$ cat src/rtl/cache_pkg.sv
// rtl/cache_pkg.sv - shared types and default geometry for the direct-mapped cache controller
package cache_pkg;

    localparam int DEF_NUM_SETS   = 16;
    localparam int DEF_DATA_WIDTH = 32;
    localparam int DEF_ADDR_WIDTH = 12;
    localparam int DEF_CNT_W      = 16;
    localparam int DEF_IDX_W      = $clog2(DEF_NUM_SETS);
    localparam int DEF_TAG_W      = DEF_ADDR_WIDTH - DEF_IDX_W;

    typedef enum logic [2:0] {
        ST_IDLE,
        ST_RD_SRAM,
        ST_RD_HIT,
        ST_SRAM_WR,
        ST_MEM_WR,
        ST_MEM_RD_REQ,
        ST_MEM_RD_WAIT,
        ST_FILL
    } cache_state_t;

    typedef struct packed {
        logic                      we;
        logic [DEF_ADDR_WIDTH-1:0] addr;
        logic [DEF_DATA_WIDTH-1:0] wdata;
    } cache_req_t;

endpackage

$ cat src/rtl/dc_tag_array.sv
// rtl/dc_tag_array.sv - per-set valid/tag registers with combinational lookup and one write port
module dc_tag_array #(
    parameter int NUM_SETS = 16,
    parameter int IDX_W    = 4,
    parameter int TAG_W    = 8
) (
    input  logic             clk,
    input  logic             rst_n,
    input  logic [IDX_W-1:0] rd_idx,
    output logic             rd_valid,
    output logic [TAG_W-1:0] rd_tag,
    input  logic             wr_en,
    input  logic [IDX_W-1:0] wr_idx,
    input  logic [TAG_W-1:0] wr_tag
);

    logic [NUM_SETS-1:0] valid_q;
    logic [TAG_W-1:0]    tag_q [NUM_SETS];

    always_ff @(posedge clk or negedge rst_n) begin
        if (!rst_n) begin
            valid_q <= '0;
        end else if (wr_en) begin
            valid_q[wr_idx] <= 1'b1;
        end
    end

    // Tags need no reset: a tag is never looked at unless its valid bit is set.
    always_ff @(posedge clk) begin
        if (wr_en) begin
            tag_q[wr_idx] <= wr_tag;
        end
    end

    assign rd_valid = valid_q[rd_idx];
    assign rd_tag   = tag_q[rd_idx];

endmodule

$ cat src/rtl/dm_cache_ctrl.sv
// rtl/dm_cache_ctrl.sv - direct-mapped write-through no-write-allocate cache controller
module dm_cache_ctrl
    import cache_pkg::*;
#(
    parameter  int NUM_SETS   = DEF_NUM_SETS,
    parameter  int DATA_WIDTH = DEF_DATA_WIDTH,
    parameter  int ADDR_WIDTH = DEF_ADDR_WIDTH,
    parameter  int CNT_W      = DEF_CNT_W,
    localparam int IDX_W      = $clog2(NUM_SETS),
    localparam int TAG_W      = ADDR_WIDTH - IDX_W
) (
    input  logic                  clk,
    input  logic                  rst_n,
    input  logic                  cpu_req_valid,
    output logic                  cpu_req_ready,
    input  logic                  cpu_req_we,
    input  logic [ADDR_WIDTH-1:0] cpu_req_addr,
    input  logic [DATA_WIDTH-1:0] cpu_req_wdata,
    output logic                  cpu_rsp_valid,
    output logic [DATA_WIDTH-1:0] cpu_rsp_rdata,
    output logic [IDX_W-1:0]      sram_addr,
    output logic                  sram_re,
    output logic                  sram_we,
    output logic [DATA_WIDTH-1:0] sram_data_in,
    input  logic [DATA_WIDTH-1:0] sram_data_out,
    output logic                  mem_req_valid,
    input  logic                  mem_req_ready,
    output logic                  mem_req_we,
    output logic [ADDR_WIDTH-1:0] mem_req_addr,
    output logic [DATA_WIDTH-1:0] mem_req_wdata,
    input  logic                  mem_rsp_valid,
    input  logic [DATA_WIDTH-1:0] mem_rsp_rdata,
    output logic [CNT_W-1:0]      stat_hits,
    output logic [CNT_W-1:0]      stat_misses
);

    cache_state_t          state_q, state_d;
    cache_req_t            req_q;
    logic [DATA_WIDTH-1:0] fill_q;
    logic [DATA_WIDTH-1:0] rsp_rdata_q;
    logic                  rsp_valid_q;
    logic [CNT_W-1:0]      hits_q, misses_q;
    logic                  lk_valid;
    logic [TAG_W-1:0]      lk_tag;
    logic                  lookup_hit;
    logic                  accept;
    logic [IDX_W-1:0]      req_idx;
    logic [TAG_W-1:0]      req_tag;

    assign req_idx = req_q.addr[IDX_W-1:0];
    assign req_tag = req_q.addr[ADDR_WIDTH-1:IDX_W];

    // Tags only change in FILL, never while IDLE, so looking up the incoming
    // address gives the same answer as looking up the latched one a cycle later.
    dc_tag_array #(
        .NUM_SETS (NUM_SETS),
        .IDX_W    (IDX_W),
        .TAG_W    (TAG_W)
    ) u_tags (
        .clk      (clk),
        .rst_n    (rst_n),
        .rd_idx   (cpu_req_addr[IDX_W-1:0]),
        .rd_valid (lk_valid),
        .rd_tag   (lk_tag),
        .wr_en    (state_q == ST_FILL),
        .wr_idx   (req_idx),
        .wr_tag   (req_tag)
    );

    assign lookup_hit = lk_valid && (lk_tag == cpu_req_addr[ADDR_WIDTH-1:IDX_W]);
    assign accept     = cpu_req_valid && cpu_req_ready;

    always_ff @(posedge clk or negedge rst_n) begin
        if (!rst_n) begin
            state_q <= ST_IDLE;
        end else begin
            state_q <= state_d;
        end
    end

    always_comb begin
        state_d       = state_q;
        cpu_req_ready = 1'b0;
        sram_addr     = '0;
        sram_re       = 1'b0;
        sram_we       = 1'b0;
        sram_data_in  = '0;
        mem_req_valid = 1'b0;
        mem_req_we    = 1'b0;
        mem_req_addr  = '0;
        mem_req_wdata = '0;
        case (state_q)
            ST_IDLE: begin
                cpu_req_ready = 1'b1;
                if (accept) begin
                    if (cpu_req_we) state_d = lookup_hit ? ST_SRAM_WR : ST_MEM_WR;
                    else            state_d = lookup_hit ? ST_RD_SRAM : ST_MEM_RD_REQ;
                end
            end
            ST_RD_SRAM: begin
                sram_re   = 1'b1;
                sram_addr = req_idx;
                state_d   = ST_RD_HIT;
            end
            ST_RD_HIT: state_d = ST_IDLE;
            ST_SRAM_WR: begin
                sram_we      = 1'b1;
                sram_addr    = req_idx;
                sram_data_in = req_q.wdata;
                state_d      = ST_MEM_WR;
            end
            ST_MEM_WR: begin
                mem_req_valid = 1'b1;
                mem_req_we    = 1'b1;
                mem_req_addr  = req_q.addr;
                mem_req_wdata = req_q.wdata;
                if (mem_req_ready) state_d = ST_IDLE;
            end
            ST_MEM_RD_REQ: begin
                mem_req_valid = 1'b1;
                mem_req_addr  = req_q.addr;
                if (mem_req_ready) state_d = ST_MEM_RD_WAIT;
            end
            ST_MEM_RD_WAIT: if (mem_rsp_valid) state_d = ST_FILL;
            ST_FILL: begin
                sram_we      = 1'b1;
                sram_addr    = req_idx;
                sram_data_in = fill_q;
                state_d      = ST_IDLE;
            end
            default: state_d = ST_IDLE;
        endcase
    end

    always_ff @(posedge clk or negedge rst_n) begin
        if (!rst_n) begin
            req_q       <= '0;
            fill_q      <= '0;
            rsp_valid_q <= 1'b0;
            rsp_rdata_q <= '0;
            hits_q      <= '0;
            misses_q    <= '0;
        end else begin
            rsp_valid_q <= 1'b0;
            case (state_q)
                ST_IDLE: if (accept) req_q <= '{we: cpu_req_we, addr: cpu_req_addr, wdata: cpu_req_wdata};
                ST_RD_HIT: begin
                    rsp_valid_q <= 1'b1;
                    rsp_rdata_q <= sram_data_out;
                    if (hits_q != '1) hits_q <= hits_q + 1'b1;
                end
                ST_MEM_WR: if (mem_req_ready) rsp_valid_q <= 1'b1;
                ST_MEM_RD_WAIT: if (mem_rsp_valid) fill_q <= mem_rsp_rdata;
                ST_FILL: begin
                    rsp_valid_q <= 1'b1;
                    rsp_rdata_q <= fill_q;
                    if (misses_q != '1) misses_q <= misses_q + 1'b1;
                end
                default: ;
            endcase
        end
    end

    assign cpu_rsp_valid = rsp_valid_q;
    assign cpu_rsp_rdata = rsp_rdata_q;
    assign stat_hits     = hits_q;
    assign stat_misses   = misses_q;

endmodule

$ cat config.mk
export PLATFORM = asap7
export DESIGN_NAME = dm_cache_ctrl
export DESIGN_NICKNAME = d
export VERILOG_FILES = /design/src/rtl/cache_pkg.sv /design/src/rtl/dc_tag_array.sv /design/src/rtl/dm_cache_ctrl.sv
export SDC_FILE = /design/constraint.sdc
export NUM_CORES = 1
export LEC_CHECK = 0
export ABC_CLOCK_PERIOD_IN_PS = 295
export BUFFER_PORTS_ARGS = -buffer_cell BUFx2_ASAP7_75t_R
export CORE_ASPECT_RATIO = 1.4
export CORE_MARGIN = 1
export CORE_UTILIZATION = 42
export CORNER = BC
export CTS_BUF_LIST = BUFx8_ASAP7_75t_R BUFx16f_ASAP7_75t_R
export DETAILED_ROUTE_END_ITERATION = 6
export PLACE_DENSITY = 0.76
export SYNTH_ARGS = -nofsm -noshare
export SYNTH_HDL_FRONTEND = slang
export SYNTH_SLANG_ARGS = --single-unit
export TNS_END_PERCENT = 100
$ cat constraint.sdc
# times in ps, capacitances in fF
create_clock -name clk -period 295 [get_ports clk]
set_input_delay 14.75 -clock clk [delete_from_list [all_inputs] [get_ports clk]]
set_output_delay 14.75 -clock clk [all_outputs]
set_load 1 [all_outputs]
* Yosys cells after proc, flatten, opt, wreduce, memory -nomap -nowiden
Memory sizes are Yosys's and may differ from the RTL's. Cells that the tools add are included.
Storage, ports and cells: bits in registers 160, memory bits (writable) 128, bits of input ports 114, word-level logic and storage cells 70, memories kept 1
Cells by class: add/subtract/negate cells 2, order comparisons 3, equality and inequality tests 14, multiplexer cells 26, bitwise logic cells 1, reduce and logical (&&, ||, !) cells 14
Memory list:
- u_tags.tag_q | depth 16, width 8, rd ports 1, clocked after memory_dff 0, wr ports 1, RTL line dc_tag_array.sv:18 | logic [TAG_W-1:0] tag_q [NUM_SETS];
Operators with widths (number):
- $pmux 32 s2 | 2
- $add 16x1->16 const B | 2
- $mux 32 | 1
- $ne 16x16->1 const B | 2
- $mux 3 | 7
- $pmux 3 s7 | 1
- $or 16x16->16 | 1
- $eq 3x3->1 const B | 4
- $mux 12 | 1
- $lt 4x5->1 const B | 2
- $mux 1 | 10
- $eq 8x8->1 | 1
- $ne 2x2->1 const B | 4
- $reduce_and 2->1 | 4
- $eq 3x2->1 const B | 2
- $reduce_or 2->1 | 3
- $bmux 1 s4 | 1
- $demux 1 s4 | 1
- $ge 4x1->1 const B | 1
- $mux 4 | 1
- $reduce_and 4->1 | 1
- $eq 3x1->1 const B | 1
- $logic_and 1x1->1 | 3
- $logic_not 3->1 | 1
- other kinds (3) | 3

* Depth between registers and ports, before layout
Gate-level depths: netlist of run 1.
word-level depth 7, gate-level depth with buffers 10, depth with buffers taken out 8

* Cells and area by module
From an unflattened synthesis of run 1, not the netlist that was laid out.
Unflattened totals: cell total of the unflattened synthesis 1570, area total of the unflattened synthesis 212.489 um^2
By module, submodules not included:
- dm_cache_ctrl | times used 1, cells each 805, area an instance 112.660 um^2, sequential area each 54.588 um^2
- dc_tag_array | times used 1, cells each 765, area an instance 99.829 um^2, sequential area each 43.390 um^2

* Worst setup path after synthesis of run 1
No wires, ideal clock.
path kind register to register, start register hits_q[1], in the netlist stat_hits[1], end register hits_q[13], in the netlist stat_hits[13], setup time 15.2 ps, data arrival time 245.1 ps, path slack 34.7 ps, cell stages (with the launch flop) 9, buffers on the path 0, path through DFFASRHQNx1 -> OR4x1 -> OR5x1 -> OR5x1 -> NAND2x2 -> OR4x2 -> OR3x2 -> OR2x2 -> XNOR2x1
Between the ends: longest elaborated chain between the ends 2, elaborated cells between the ends (all ways) 3, those cells by class add/sub: 1; eq/ne: 1; reduce/logical: 1
RTL lines:
- from (decl) | RTL line dm_cache_ctrl.sv:42 | logic [CNT_W-1:0] hits_q, misses_q;
- from (signal assigned) | RTL line dm_cache_ctrl.sv:150 | if (hits_q != '1) hits_q <= hits_q + 1'b1;
- parallel branches: the longest is 2 deep, another holds $add 16x1->16
Several ways; the timed one is not identified. A chain may end at the register's enable or synchronous reset.

* Worst setup path after layout of run 1
start register state_q[2], end output sram_data_in[0]
Between the ends: longest elaborated chain between the ends 2, elaborated cells between the ends (all ways) 3, those cells by class eq/ne: 2; mux: 1
RTL lines:
- from (decl) | RTL line dm_cache_ctrl.sv:37 | cache_state_t state_q, state_d;
- from (signal assigned) | RTL line dm_cache_ctrl.sv:77 | state_q <= state_d;
- $eq 3x3->1 or $eq 3x2->1 (tied branches) | RTL line dm_cache_ctrl.sv:92 | case (state_q)
- $pmux 32 s2 (*) | RTL line dm_cache_ctrl.sv:92
- to (decl) | RTL line dm_cache_ctrl.sv:24 | output logic [DATA_WIDTH-1:0] sram_data_in,
Mark *: on every way between the ends. The rest lies on a longest branch, timed or not.

==> metrics.md, run 1 <==
| Metric | Value |
|---|---|
| Worst reg2reg path depth | `8` |
| Psw | `2.314 mW` |
| Nets | `2,414` |
| Cells after Synth | `1,528` |
| CTS sink count | `288` |
| Final hold slack | `3.806 ps` |
| Max cap viols | `0` |
| Final Instance Area | `270.9 um2` |
| DP Worst Slack | `between 20 and 25 ps` |
| Seq/Total Area, Yosys | `46.98%` |
| Post-synth ARST share | `between 50% and 60%` |
| Final Hold Viols | `0` |
| Top FF cell, synth | `DFFASRHQNx1` |
| Switching part of the total | `35.76%` |
| Worst skew pair latency | `a little under 70 ps` |
| Clock share of power | `15.2%` |
| RSZ-0062 raised after global routing | `false` |
| Vias in the first global route | `between 15,000 and 20,000` |
| Distinct cell type count after synthesis | `38` |
| Die area | `a little under 600 um2` |
| Comb power frac | `43.8%` |
| Worst r2r dst | `stat_hits[13]` |
| Total wire length | `5631 um` |
| Fin crit share | `96.56%` |
| Int Pwr | `4.156 mW` |
| Top cell type's share of synthesized area | `29.08%` |
| Maximum vdd drop | `10,110 uV` |
| Max-slew violations | `0` |
| Area growth syn-to-layout | `29.90%` |
| Worst-path clk slew | `17 ps` |
| All-Layer GR Usage | `11.19%` |
| Global placement routability congestion | `between 0.5 and 0.6` |
| Endpoint of the worst hold path | `fill_q[19]` |
| Largest net degree at the start of global routing | `66` |
| Crit Path Class | `flip-flop to output pin` |
| Initial Util | `42.38%` |
| Worst slew pin tran | `around 210 ps` |
| Share of layout cells above drive strength 1 | `46.08%` |
| Clock Skews | `~8.2 ps` |
| Yosys reg bits | `288` |
| Flop pwr share | `between 40% and 50%` |
| Pwr Density | `23,880 mW/mm2` |
| Vias | `17,520` |
| Root Driver | `BUFx8` |
| TNS Setup | `0 ps` |
| Max H-tree Level | `1` |
| DP HPWL | `3674 um` |
| Clock Path Buffers | `3` |
| Die Width | `approximately 21 um` |
| DR vias/cell | `7.000` |
| CTS tree | `built` |
| Endpoint arrival time on the critical path | `270 ps` |
| Status | `complete, no violations` |
| Placed cell area | `~240 um2` |
| First-pass GRT wire length | `8597 um` |
| WHS Path Cells | `4` |
| Top Ports | `about 260` |
| Max Fanout on Critical Path | `between 60 and 70` |
| Die height | `28.37 um` |
| Slew headroom | `34.57%` |
| Leakage | `157.6 nW` |
| N_diodes | `0` |
| Startpoint types | `flip-flop` |
| Wire per inst | `approximately 2.2 um` |
| FF-to-FF Start | `stat_hits[1]` |
| Minimum clock period | `284.8 ps` |
| Max frequency | `3511 MHz` |
| Ys Warns | `1` |
| Syn_area_per_cell | `0.1365 um2` |
| Core Footprint | `492.2 um2` |
| Setup ws final | `10.16 ps` |
| Crit. End Element | `output pin` |
| Top cells by area, synth | `DFFASRHQNx1 (29%), DFFHQNx1 (18%), NAND2x1 (9.8%)` |
| Clock buffer count from CTS | `15` |
| Yosys top cell by area | `DFFASRHQNx1` |
| Length of the first detailed-routing pass in iterations | `4` |
| Total grt overflow | `0` |
| DRC | `0` |
| Remaining antenna violation count | `0` |
| Iter 0 DRT Violations | `347` |
| Setup-failing EPs final | `0` |
| Min-delay worst type | `primary input to flip-flop` |
| Worst endpoint required time | `280 ps` |
| Reg2Reg Setup Slack | `21 ps` |
| I/O Buffers | `263` |
| FP Rows | `97` |
| Hold wc startpoint | `mem_rsp_valid` |
| Synthesized cell area | `208.6 um2` |
-- layer usage --
metal	wire length (um)	share of wire, %	global-route usage [%]	vias to the layer above
M1	-	-	-	6418
M5	234	4.2	2.934	0
M6	0	0	0	0
M3	2961	53	25.22	1437
M7	0	0	0	-
M4	654	12	2.215	204
M2	1782	32	23.78	9463
-- synthesized netlist by cell type, types with 2 or more instances --
cell,number
AOI221x1,3
OA21x2,133
BUFx3,10
OR2x2,14
BUFx6f,3
OR3x2,2
INVx1,162
AO221x1,2
INVx2,2
AO22x1,5
AOI22x1,4
OAI21x1,19
AOI21x1,32
OR4x1,8
XOR2x2,2
AO21x1,146
NAND2x1,234
NOR2x1,107
OR3x1,24
OA33x2,4
DFFHQNx1,128
OA211x2,113
AND2x2,43
XNOR2x2,23
DFFASRHQNx1,160
BUFx2,90
OR5x1,6
BUFx4f,2
AND3x1,38
-- final cells by class --
cell class	count	area, um2
sequential	288	97.98
clock inverter	10	0.6998
tie	160	6.998
tap	194	5.657
fill	2194	221.2
clock buffer	16	4.695
inverter	164	7.203
timing repair buffer	701	52.43
multi-input combinational	970	95.27
-- worst max-delay path: stages (launching register included) --
cell         delay (ps)
DFFASRHQNx1          43
BUFx3                21
BUFx6f               24
NAND2x1              31
OA211x2              22
BUFx2                15
-- state kept, by name, indices dropped and copies added (netlist names) --
register / flops
state_q: 3
u_tags.valid_q: 16
cpu_rsp_rdata: 32
u_tags.tag_q: 128
req_idx: 4
cpu_rsp_valid: 1
stat_misses: 16
req_q: 40
fill_q: 32
stat_hits: 16
-- logic make-up (layout without fill, tap and decap cells) --
kind of cell / count (synthesis) / count (layout) / synth area share (%)
DFF: 288 / 288 / 46.98
other: 1 / 160 / 0.02097
xor gates and xnor gates: 26 / 26 / 2.006
buffers and inverters: 269 / 891 / 7.340
AOI/OAI and AO/OA: 463 / 463 / 23.24
and+or+nand+nor: 481 / 481 / 20.42
-- placed cells by master, fill, tap and decap left out, types with 4 or more instances in the layout --
cell           n
OAI21x1       19
OR4x1          8
AOI22x1        4
BUFx2        658
AND2x2        43
DFFHQNx1     128
OA211x2      113
INVx1        166
OR3x1         23
NOR2x1       107
OR2x2         14
AOI21x1       32
AO22x1         5
OA33x2         4
BUFx16f       13
NAND2x1      234
XNOR2x2       23
OR5x1          6
AO21x1       146
TIEHIx1      160
BUFx3         31
AND3x1        37
BUFx6f        12
OA21x2       133
DFFASRHQNx1  160
-- power groups by stage --
stage	logic, mW	clock network (mW)	registers (mW)
6_report	2.83	0.980	2.66
5_1_grt	2.94	1.03	2.68
4_1_cts	2.78	0.985	2.64
3_5_place_dp	2.43	0	2.69
3_3_place_gp	2.41	0	2.68
2_1_floorplan	1.95	0	2.63
-- through the flow --
| step | std cells | utilization, % | power [mW] |
|---|---|---|---|
| after global routing | 2503 | 55.05 | 6.639 |
| after detailed placement | 2081 | 48.08 | 5.114 |
| after global placement | 2081 | 48.08 | 5.085 |
| final | 2503 | 55.05 | 6.470 |
| after floorplan | 1687 | - | 4.578 |
| after CTS | 2503 | 55.05 | 6.405 |
-- what timing repair did --
| action | in CTS | in global routing |
|---|---|---|
| resized for setup | 0 | 1 |
| endpoints found under the hold margin | 167 | 0 |
| hold buffers | 396 | 0 |
| setup endpoints to repair | 0 | 27 |
| setup buffers | 0 | 0 |
-- worst max-delay path by stage --
stage	endpoint	from	cells after the start	slack, ps
3_5_place_dp	stat_hits[13]	stat_hits[1]	8	23
4_1_cts	mem_req_wdata[11]	state_q[0]	6	8
3_3_place_gp	state_q[0]	cpu_req_addr[0]	9	27
2_1_floorplan	stat_hits[13]	stat_hits[1]	8	35
5_1_grt	sram_data_in[21]	state_q[2]	5	11
6_report	sram_data_in[0]	state_q[2]	5	10
Note: power is estimated with default switching activity, not from simulation.
==> run 2, diff against run 1 <==
--- a/config.mk
+++ b/config.mk
@@ -12,8 +12,10 @@
 export CORE_UTILIZATION = 42
 export CORNER = BC
 export CTS_BUF_LIST = BUFx8_ASAP7_75t_R BUFx16f_ASAP7_75t_R
+export CTS_CLUSTER_DIAMETER = 8
 export DETAILED_ROUTE_END_ITERATION = 6
-export PLACE_DENSITY = 0.76
+export GPL_TIMING_DRIVEN = 0
+export PLACE_DENSITY = 0.65
 export SYNTH_ARGS = -nofsm -noshare
 export SYNTH_HDL_FRONTEND = slang
 export SYNTH_SLANG_ARGS = --single-unit
==> run 2 against run 1 <==
Net effect: via count grew 0.22%; core utilization grew 0.78 points; final area grew 1.4%; count of clock-buffer cells in the layout grew 1; clock power grew 4%; worst hold slack gained 0.14 ps; critical path type is now flip-flop to flip-flop; largest cell class unchanged; clock skew shrank 1.7 ps; wire length grew 7.6%.
==> metrics.md, run 2 (same netlist as run 1, synthesis figures left out) <==
| Metric | Value |
|---|---|
| Status | `complete, no violations (unchanged)` |
| Iter 0 DRT Violations | `333 (was 347)` |
| Crit. End Element | `flip-flop (was output pin)` |
| WP buf/inv | `3 (unchanged)` |
| Top flop regs | `u_tags.tag_q: 128 flops, req_q: 40 flops (unchanged)` |
| Endpoint arrival time on the critical path | `346 ps (was 270 ps)` |
| Startpoint types | `flip-flop (unchanged)` |
| CP peak stage delay | `39 ps (was 43 ps)` |
| Setup-failing EPs final | `0 (unchanged)` |
| Share of layout cells above drive strength 1 | `47.21% (was 46.08%)` |
| RSZ-0062 raised after global routing | `true (was false)` |
| Worst skew pair latency | `66 ps (was 68 ps)` |
| CTS tree | `built (unchanged)` |
| CTS sink count | `288 (unchanged)` |
| Worst slew pin tran | `184.6 ps (was 209.4 ps)` |
| First-pass GRT wire length | `9067 um (was 8597 um)` |
| Leakage | `159.8 nW (was 157.6 nW)` |
| Placed cell area | `240.8 um2 (was 236.6 um2)` |
| Setup ws final | `3.978 ps (was 10.16 ps)` |
| Wire per inst | `2.368 um (was 2.250 um)` |
| Psw | `2.337 mW (was 2.314 mW)` |
| FP Rows | `97 (unchanged)` |
| Nets | `2,468 (was 2,414)` |
| Int Pwr | `4.199 mW (was 4.156 mW)` |
| Max cap viols | `0 (unchanged)` |
| Total grt overflow | `0 (unchanged)` |
| Max H-tree Level | `1 (unchanged)` |
| Worst-path clk slew | `15 ps (was 17 ps)` |
| Area growth syn-to-layout | `31.73% (was 29.90%)` |
| Post-CTS Setup Inserts | `0 (unchanged)` |
| Cell-by-cell trace of the critical path | `BUFx2 -> NOR2x1 -> AND2x2 -> BUFx3 -> AND3x1 -> BUFx2 -> NAND2x1 -> NAND2x1 -> OA21x2 (was BUFx3 -> BUFx6f -> NAND2x1 -> OA211x2 -> BUFx2)` |
| Non-filler cells, final | `2,558 (was 2,503)` |
| Remaining antenna violation count | `0 (unchanged)` |
| Placed Cells | `2,143 (was 2,081)` |
| M3 WL | `3155 um (was 2961 um)` |
| Max frequency | `3436 MHz (was 3511 MHz)` |
| Switching part of the total | `35.75% (was 35.76%)` |
| Commonest non-fill, non-tap cell in the layout | `BUFx2 (unchanged)` |
| I/O Buffers | `260 (was 263)` |
| Top Ports | `264 (unchanged)` |
| Final Instance Area | `274.7 um2 (was 270.9 um2)` |
| Crit Path Class | `flip-flop to flip-flop (was flip-flop to output pin)` |
| Comb power frac | `44.0% (was 43.8%)` |
| Max Fanout on Critical Path | `10 (was 65)` |
| Commonest non-fill, non-tap cells in the layout | `BUFx2 (736), NAND2x1 (234), INVx1 (167), DFFASRHQNx1 (160), TIEHIx1 (160) (was BUFx2 (658), NAND2x1 (234), INVx1 (166), DFFASRHQNx1 (160), TIEHIx1 (160))` |
| Pwr Density | `23,790 mW/mm2 (was 23,880 mW/mm2)` |
| Vias | `17,560 (was 17,520)` |
| Die area | `590.9 um2 (unchanged)` |
| Global placement routability congestion | `0.5907 (was 0.5794)` |
| All-Layer GR Usage | `12.12% (was 11.19%)` |
| DR vias/cell | `6.865 (was 7.000)` |
| Minimum clock period | `291.0 ps (was 284.8 ps)` |
| Core Footprint | `492.2 um2 (unchanged)` |
| Final hold slack | `3.949 ps (was 3.806 ps)` |
| Clock buffer count from CTS | `16 (was 15)` |
| Length of the first detailed-routing pass in iterations | `4 (unchanged)` |
| Worst endpoint required time | `350 ps (was 280 ps)` |
| M2 Wirelength | `2051 um (was 1782 um)` |
| Die Width | `20.83 um (unchanged)` |
| CP max-delay cell | `DFFASRHQNx1 (unchanged)` |
| Die height | `28.37 um (unchanged)` |
| Initial Util | `42.38% (unchanged)` |
| Slew headroom | `42.32% (was 34.57%)` |
| Max-slew violations | `0 (unchanged)` |
| DP HPWL | `4358 um (was 3674 um)` |
| Fin crit share | `98.65% (was 96.56%)` |
| TNS Setup | `0 ps (unchanged)` |
| Vias in the first global route | `16,220 (was 16,130)` |
| Wire length on M4 | `690 um (was 654 um)` |
| Final Hold Viols | `0 (unchanged)` |
| Clock Skews | `6.473 ps (was 8.187 ps)` |
| Min-delay worst type | `primary input to flip-flop (unchanged)` |
| Clock Path Buffers | `3 (unchanged)` |
| Flop pwr share | `40.3% (was 41.0%)` |
| Post-CTS resize count | `0 (unchanged)` |
| Largest Register | `u_tags.tag_q (unchanged)` |
| DP Worst Slack | `9.832 ps (was 22.51 ps)` |
| DR top layer | `M5 (unchanged)` |
| CP delay by family, top | `simple AND/OR/NAND/NOR gates (was buffers and inverters)` |
| Root Driver | `BUFx8 (unchanged)` |
| Clock share of power | `15.6% (was 15.2%)` |
| Max reg flops | `128 (unchanged)` |
| N_diodes | `0 (unchanged)` |
| Maximum vdd drop | `8000 uV (was 10,110 uV)` |
| Largest net degree at the start of global routing | `60 (was 66)` |
| Total wire length | `6057 um (was 5631 um)` |
| DRC | `0 (unchanged)` |
## run 2: changes by cell type in the layout (fill, tap and decap cells not counted), sizes merged
cell,before,now
BUF,717,771
INV,174,175
## run 2: power groups by stage
stage | clock, mW | sequential (mW) | combinational (mW)
2_1_floorplan | 0 | 2.63 | 1.95
3_3_place_gp | 0 | 2.68 | 2.51
3_5_place_dp | 0 | 2.68 | 2.52
4_1_cts | 1.03 | 2.64 | 2.85
5_1_grt | 1.07 | 2.67 | 2.99
6_report | 1.02 | 2.64 | 2.88
## run 2: tightest hold or removal path: stages
cell,delay (ps)
BUFx2,11
BUFx2,12
BUFx2,13
NAND2x1,7
OA211x2,17
AOI21x1,6
## run 2: cell type report
class | instances | area (um2)
Tap cell | 194 | 5.657
Fill cell | 2454 | 217.4
Clock buffer | 17 | 5.016
Timing Repair Buffer | 649 | 47.84
Clock inverter | 11 | 0.7144
Sequential cell | 288 | 97.98
Buffer | 105 | 8.106
Tie cell | 160 | 6.998
Inverter | 164 | 7.203
Multi-Input combinational cell | 970 | 95.24
## run 2: metrics by stage
stage          total power [mW]  util, %
3_3_place_gp              5.182    48.79
4_1_cts                   6.513    55.81
6_report                  6.536    55.82
2_1_floorplan             4.578        -
5_1_grt                   6.726    55.82
3_5_place_dp              5.197    48.93
## run 2: path summary, 6_finish.rpt
| path | from | end | slack [ps] | cells past startpoint |
|---|---|---|---|---|
| max | state_q[0] | u_tags.tag_q[2][1] | 4 | 9 |
| min | sram_data_out[17] | cpu_rsp_rdata[17] | 4 | 6 |
| max reg2reg | state_q[0] | u_tags.tag_q[2][1] | 4 | 9 |
| min reg2reg | u_tags.valid_q[14] | u_tags.valid_q[14] | 38 | 1 |
| max in group asynchronous | rst_n | cpu_rsp_rdata[1] | 200 | 7 |
| min in group asynchronous | rst_n | fill_q[27] | 9 | 6 |
## run 2: timing repair
action,CTS,global route
setup endpoints to repair,0,1
hold buffers,386,1
endpoints found under the hold margin,164,1
## run 2: metal layers
layer / track usage (%) / up-vias
M1: - / 6527
M2: 26.66 / 9573
M3: 27.46 / 1296
M4: 2.255 / 165
M5: 2.154 / 0
M6: 0 / 0
M7: 0 / -
==> run 3, diff against run 2 <==
--- a/config.mk
+++ b/config.mk
@@ -7,7 +7,6 @@
 export LEC_CHECK = 0
 export ABC_CLOCK_PERIOD_IN_PS = 295
 export BUFFER_PORTS_ARGS = -buffer_cell BUFx2_ASAP7_75t_R
-export CORE_ASPECT_RATIO = 1.4
 export CORE_MARGIN = 1
 export CORE_UTILIZATION = 42
 export CORNER = BC
==> run 3 against run 2 <==
Net effect: combinational power about the same; critical path depth decreased by 2; final area increased by 3.0%; global-route usage increased by 0.064 points; clock power increased by 44%; sequential power about the same; sequential share of layout area decreased by 1.0 points; non-clock buffer count increased by 47; highest routed layer is now M7; count of clock-buffer cells in the layout increased by 7; power increased by 7.5%; clock skew increased by 2.3 ps; register-to-register slack improved by 14 ps.
==> metrics.md, run 3 (same netlist as run 1, synthesis figures left out) <==
| Metric | Value |
|---|---|
| Leakage | `166.2 nW (was 159.8 nW)` |
| DP Worst Slack | `1.636 ps (was 9.832 ps)` |
| Final Core Density | `57.42% (was 55.82%)` |
| Top Ports | `264 (unchanged)` |
| Crit Path Class | `flip-flop to output pin (was flip-flop to flip-flop)` |
| CP delay by family, top | `buffers and inverters (was simple AND/OR/NAND/NOR gates)` |
| Wire per inst | `2.367 um (was 2.368 um)` |
| FP Rows | `82 (was 97)` |
| Setup ws final | `11.88 ps (was 3.978 ps)` |
| CP max-delay cell | `DFFASRHQNx1 (unchanged)` |
| All-Layer GR Usage | `12.19% (was 12.12%)` |
| DR vias/cell | `6.969 (was 6.865)` |
| N_diodes | `0 (unchanged)` |
| Clock Skews | `8.751 ps (was 6.473 ps)` |
| Nets | `2,521 (was 2,468)` |
| TNS Setup | `0 ps (unchanged)` |
| Crit. End Element | `output pin (was flip-flop)` |
| CTS tree | `built (unchanged)` |
| Largest net degree at the start of global routing | `62 (was 60)` |
| I/O Buffers | `260 (unchanged)` |
| Max reg flops | `128 (unchanged)` |
| Vias in the first global route | `16,410 (was 16,220)` |
| Core Footprint | `492.6 um2 (was 492.2 um2)` |
| Final hold slack | `0.4447 ps (was 3.949 ps)` |
| Max Fanout on Critical Path | `10 (unchanged)` |
| Die height | `24.28 um (was 28.37 um)` |
| Total grt overflow | `0 (unchanged)` |
| DP HPWL | `4274 um (was 4358 um)` |
| Placed Cells | `2,113 (was 2,143)` |
| Max-slew violations | `0 (unchanged)` |
| Max frequency | `3532 MHz (was 3436 MHz)` |
| Cell-by-cell trace of the critical path | `BUFx2 -> INVx1 -> OR3x1 -> BUFx2 -> BUFx2 -> NOR2x1 -> BUFx2 (was BUFx2 -> NOR2x1 -> AND2x2 -> BUFx3 -> AND3x1 -> BUFx2 -> NAND2x1 -> NAND2x1 -> OA21x2)` |
| Initial Util | `42.34% (was 42.38%)` |
| Final Hold Viols | `0 (unchanged)` |
| Setup-failing EPs final | `0 (unchanged)` |
| Die Width | `24.28 um (was 20.83 um)` |
| Total power | `7.025 mW (was 6.536 mW)` |
| Remaining antenna violation count | `0 (unchanged)` |
| Minimum clock period | `283.1 ps (was 291.0 ps)` |
| Max H-tree Level | `1 (unchanged)` |
| Share of layout cells above drive strength 1 | `48.87% (was 47.21%)` |
| Length of the first detailed-routing pass in iterations | `4 (unchanged)` |
| Largest Register | `u_tags.tag_q (unchanged)` |
| DRC | `0 (unchanged)` |
| Max cap viols | `0 (unchanged)` |
| Global placement routability congestion | `0.5911 (was 0.5907)` |
| Pwr Density | `24,840 mW/mm2 (was 23,790 mW/mm2)` |
| Final Instance Area | `282.9 um2 (was 274.7 um2)` |
| Endpoint arrival time on the critical path | `268 ps (was 346 ps)` |
| RSZ-0062 raised after global routing | `false (was true)` |
| Iter 0 DRT Violations | `446 (was 333)` |
| Placed cell area | `239.9 um2 (was 240.8 um2)` |
| First-pass GRT wire length | `9130 um (was 9067 um)` |
| Vias | `18,030 (was 17,560)` |
| WP buf/inv | `5 (was 3)` |
| Fin crit share | `95.97% (was 98.65%)` |
| FILL cells | `2,402 (was 2,454)` |
| Non-filler cells, final | `2,587 (was 2,558)` |
| Clock buffer count from CTS | `22 (was 16)` |
| Die area | `589.7 um2 (was 590.9 um2)` |
| Startpoint types | `flip-flop (unchanged)` |
| Area growth syn-to-layout | `35.62% (was 31.73%)` |
| Status | `complete, no violations (unchanged)` |
| Worst skew pair latency | `73 ps (was 66 ps)` |
| Wire length on M4 | `777 um (was 690 um)` |
| Commonest non-fill, non-tap cell in the layout | `BUFx2 (unchanged)` |
| M3 WL | `2942 um (was 3155 um)` |
| M2 Wirelength | `2180 um (was 2051 um)` |
| Slew headroom | `44.92% (was 42.32%)` |
| Top flop regs | `u_tags.tag_q: 128 flops, req_q: 40 flops (unchanged)` |
| Top cell by count, worst path | `BUFx2` |
| Maximum vdd drop | `9210 uV (was 8000 uV)` |
| CTS sink count | `288 (unchanged)` |
| Min-delay worst type | `primary input to flip-flop (unchanged)` |
| Worst endpoint required time | `280 ps (was 350 ps)` |
| Worst slew pin tran | `176.2 ps (was 184.6 ps)` |
| CP peak stage delay | `39 ps (about the same)` |
| Root Driver | `BUFx8 (unchanged)` |
| Commonest non-fill, non-tap cells in the layout | `BUFx2 (783), NAND2x1 (232), INVx1 (161), DFFASRHQNx1 (160), TIEHIx1 (160) (was BUFx2 (736), NAND2x1 (234), INVx1 (167), DFFASRHQNx1 (160), TIEHIx1 (160))` |
| Worst-path clk slew | `19 ps (was 15 ps)` |
| Total wire length | `6124 um (was 6057 um)` |
| Clock Path Buffers | `3 (unchanged)` |
run 3: changes by cell type in the layout (fill, tap and decap cells not counted), sizes merged:
| cell | delta |
|---|---|
| CKINVDC | +8 |
| INV | -3 |
| BUF | +54 |
run 3: worst reg2reg max path, stage delays in order (launching register included):
cell         delay (ps)
DFFASRHQNx1          39
BUFx2                25
NOR2x2               22
AND2x2               22
BUFx3                23
AND3x1               24
BUFx3                20
NAND2x1              29
BUFx3                33
NAND2x1              14
OA21x2               16
run 3: final timing paths:
path	depth (start not counted)	start	to	slack (ps)
worst max-delay path	7	state_q[0]	mem_req_wdata[10]	12
worst min-delay path	6	mem_rsp_rdata[0]	fill_q[0]	0.4
worst max register to register	10	state_q[0]	u_tags.tag_q[7][6]	18
worst min register to register	1	fill_q[30]	cpu_rsp_rdata[30]	37
max in group asynchronous	5	rst_n	u_tags.valid_q[1]	231
min in group asynchronous	6	rst_n	req_q[21]	13
run 3: per-layer routing:
layer | global-route usage (%) | part of all wire [%] | up-vias
M1 | - | - | 6639
M3 | 25.41 | 48 | 1342
M4 | 3.121 | 13 | 194
M5 | 2.536 | 3.5 | 4
M2 | 28.30 | 36 | 9846
M7 | 0 | 0.082 | -
M6 | 0 | 0 | 4
run 3: layout make-up:
class / instances / area, um2 / area share [%]
flip-flops and latches: 288 / 97.98 / 34.64
inverters: 164 / 7.217 / 2.552
plain buffers: 105 / 8.106 / 2.866
multi-input cells: 970 / 95.41 / 33.73
well taps: 164 / 4.782 / 1.691
tie cells: 160 / 6.998 / 2.474
repair buffers: 696 / 51.26 / 18.12
clock inverters: 16 / 3.835 / 1.356
clock buffers: 24 / 7.261 / 2.567
run 3: power by group:
group | leakage [nW] | internal (mW) | switching (mW)
sequential | 35.3 | 2.21 | 0.434
combinational | 122 | 1.52 | 1.39
clock | 9.33 | 0.767 | 0.700
run 3: repair_timing:
action	CTS	global route
setup buffers	0	0
endpoints found under the setup margin	0	11
endpoints found under the hold margin	182	6
resized for setup	0	4
hold buffers	428	6
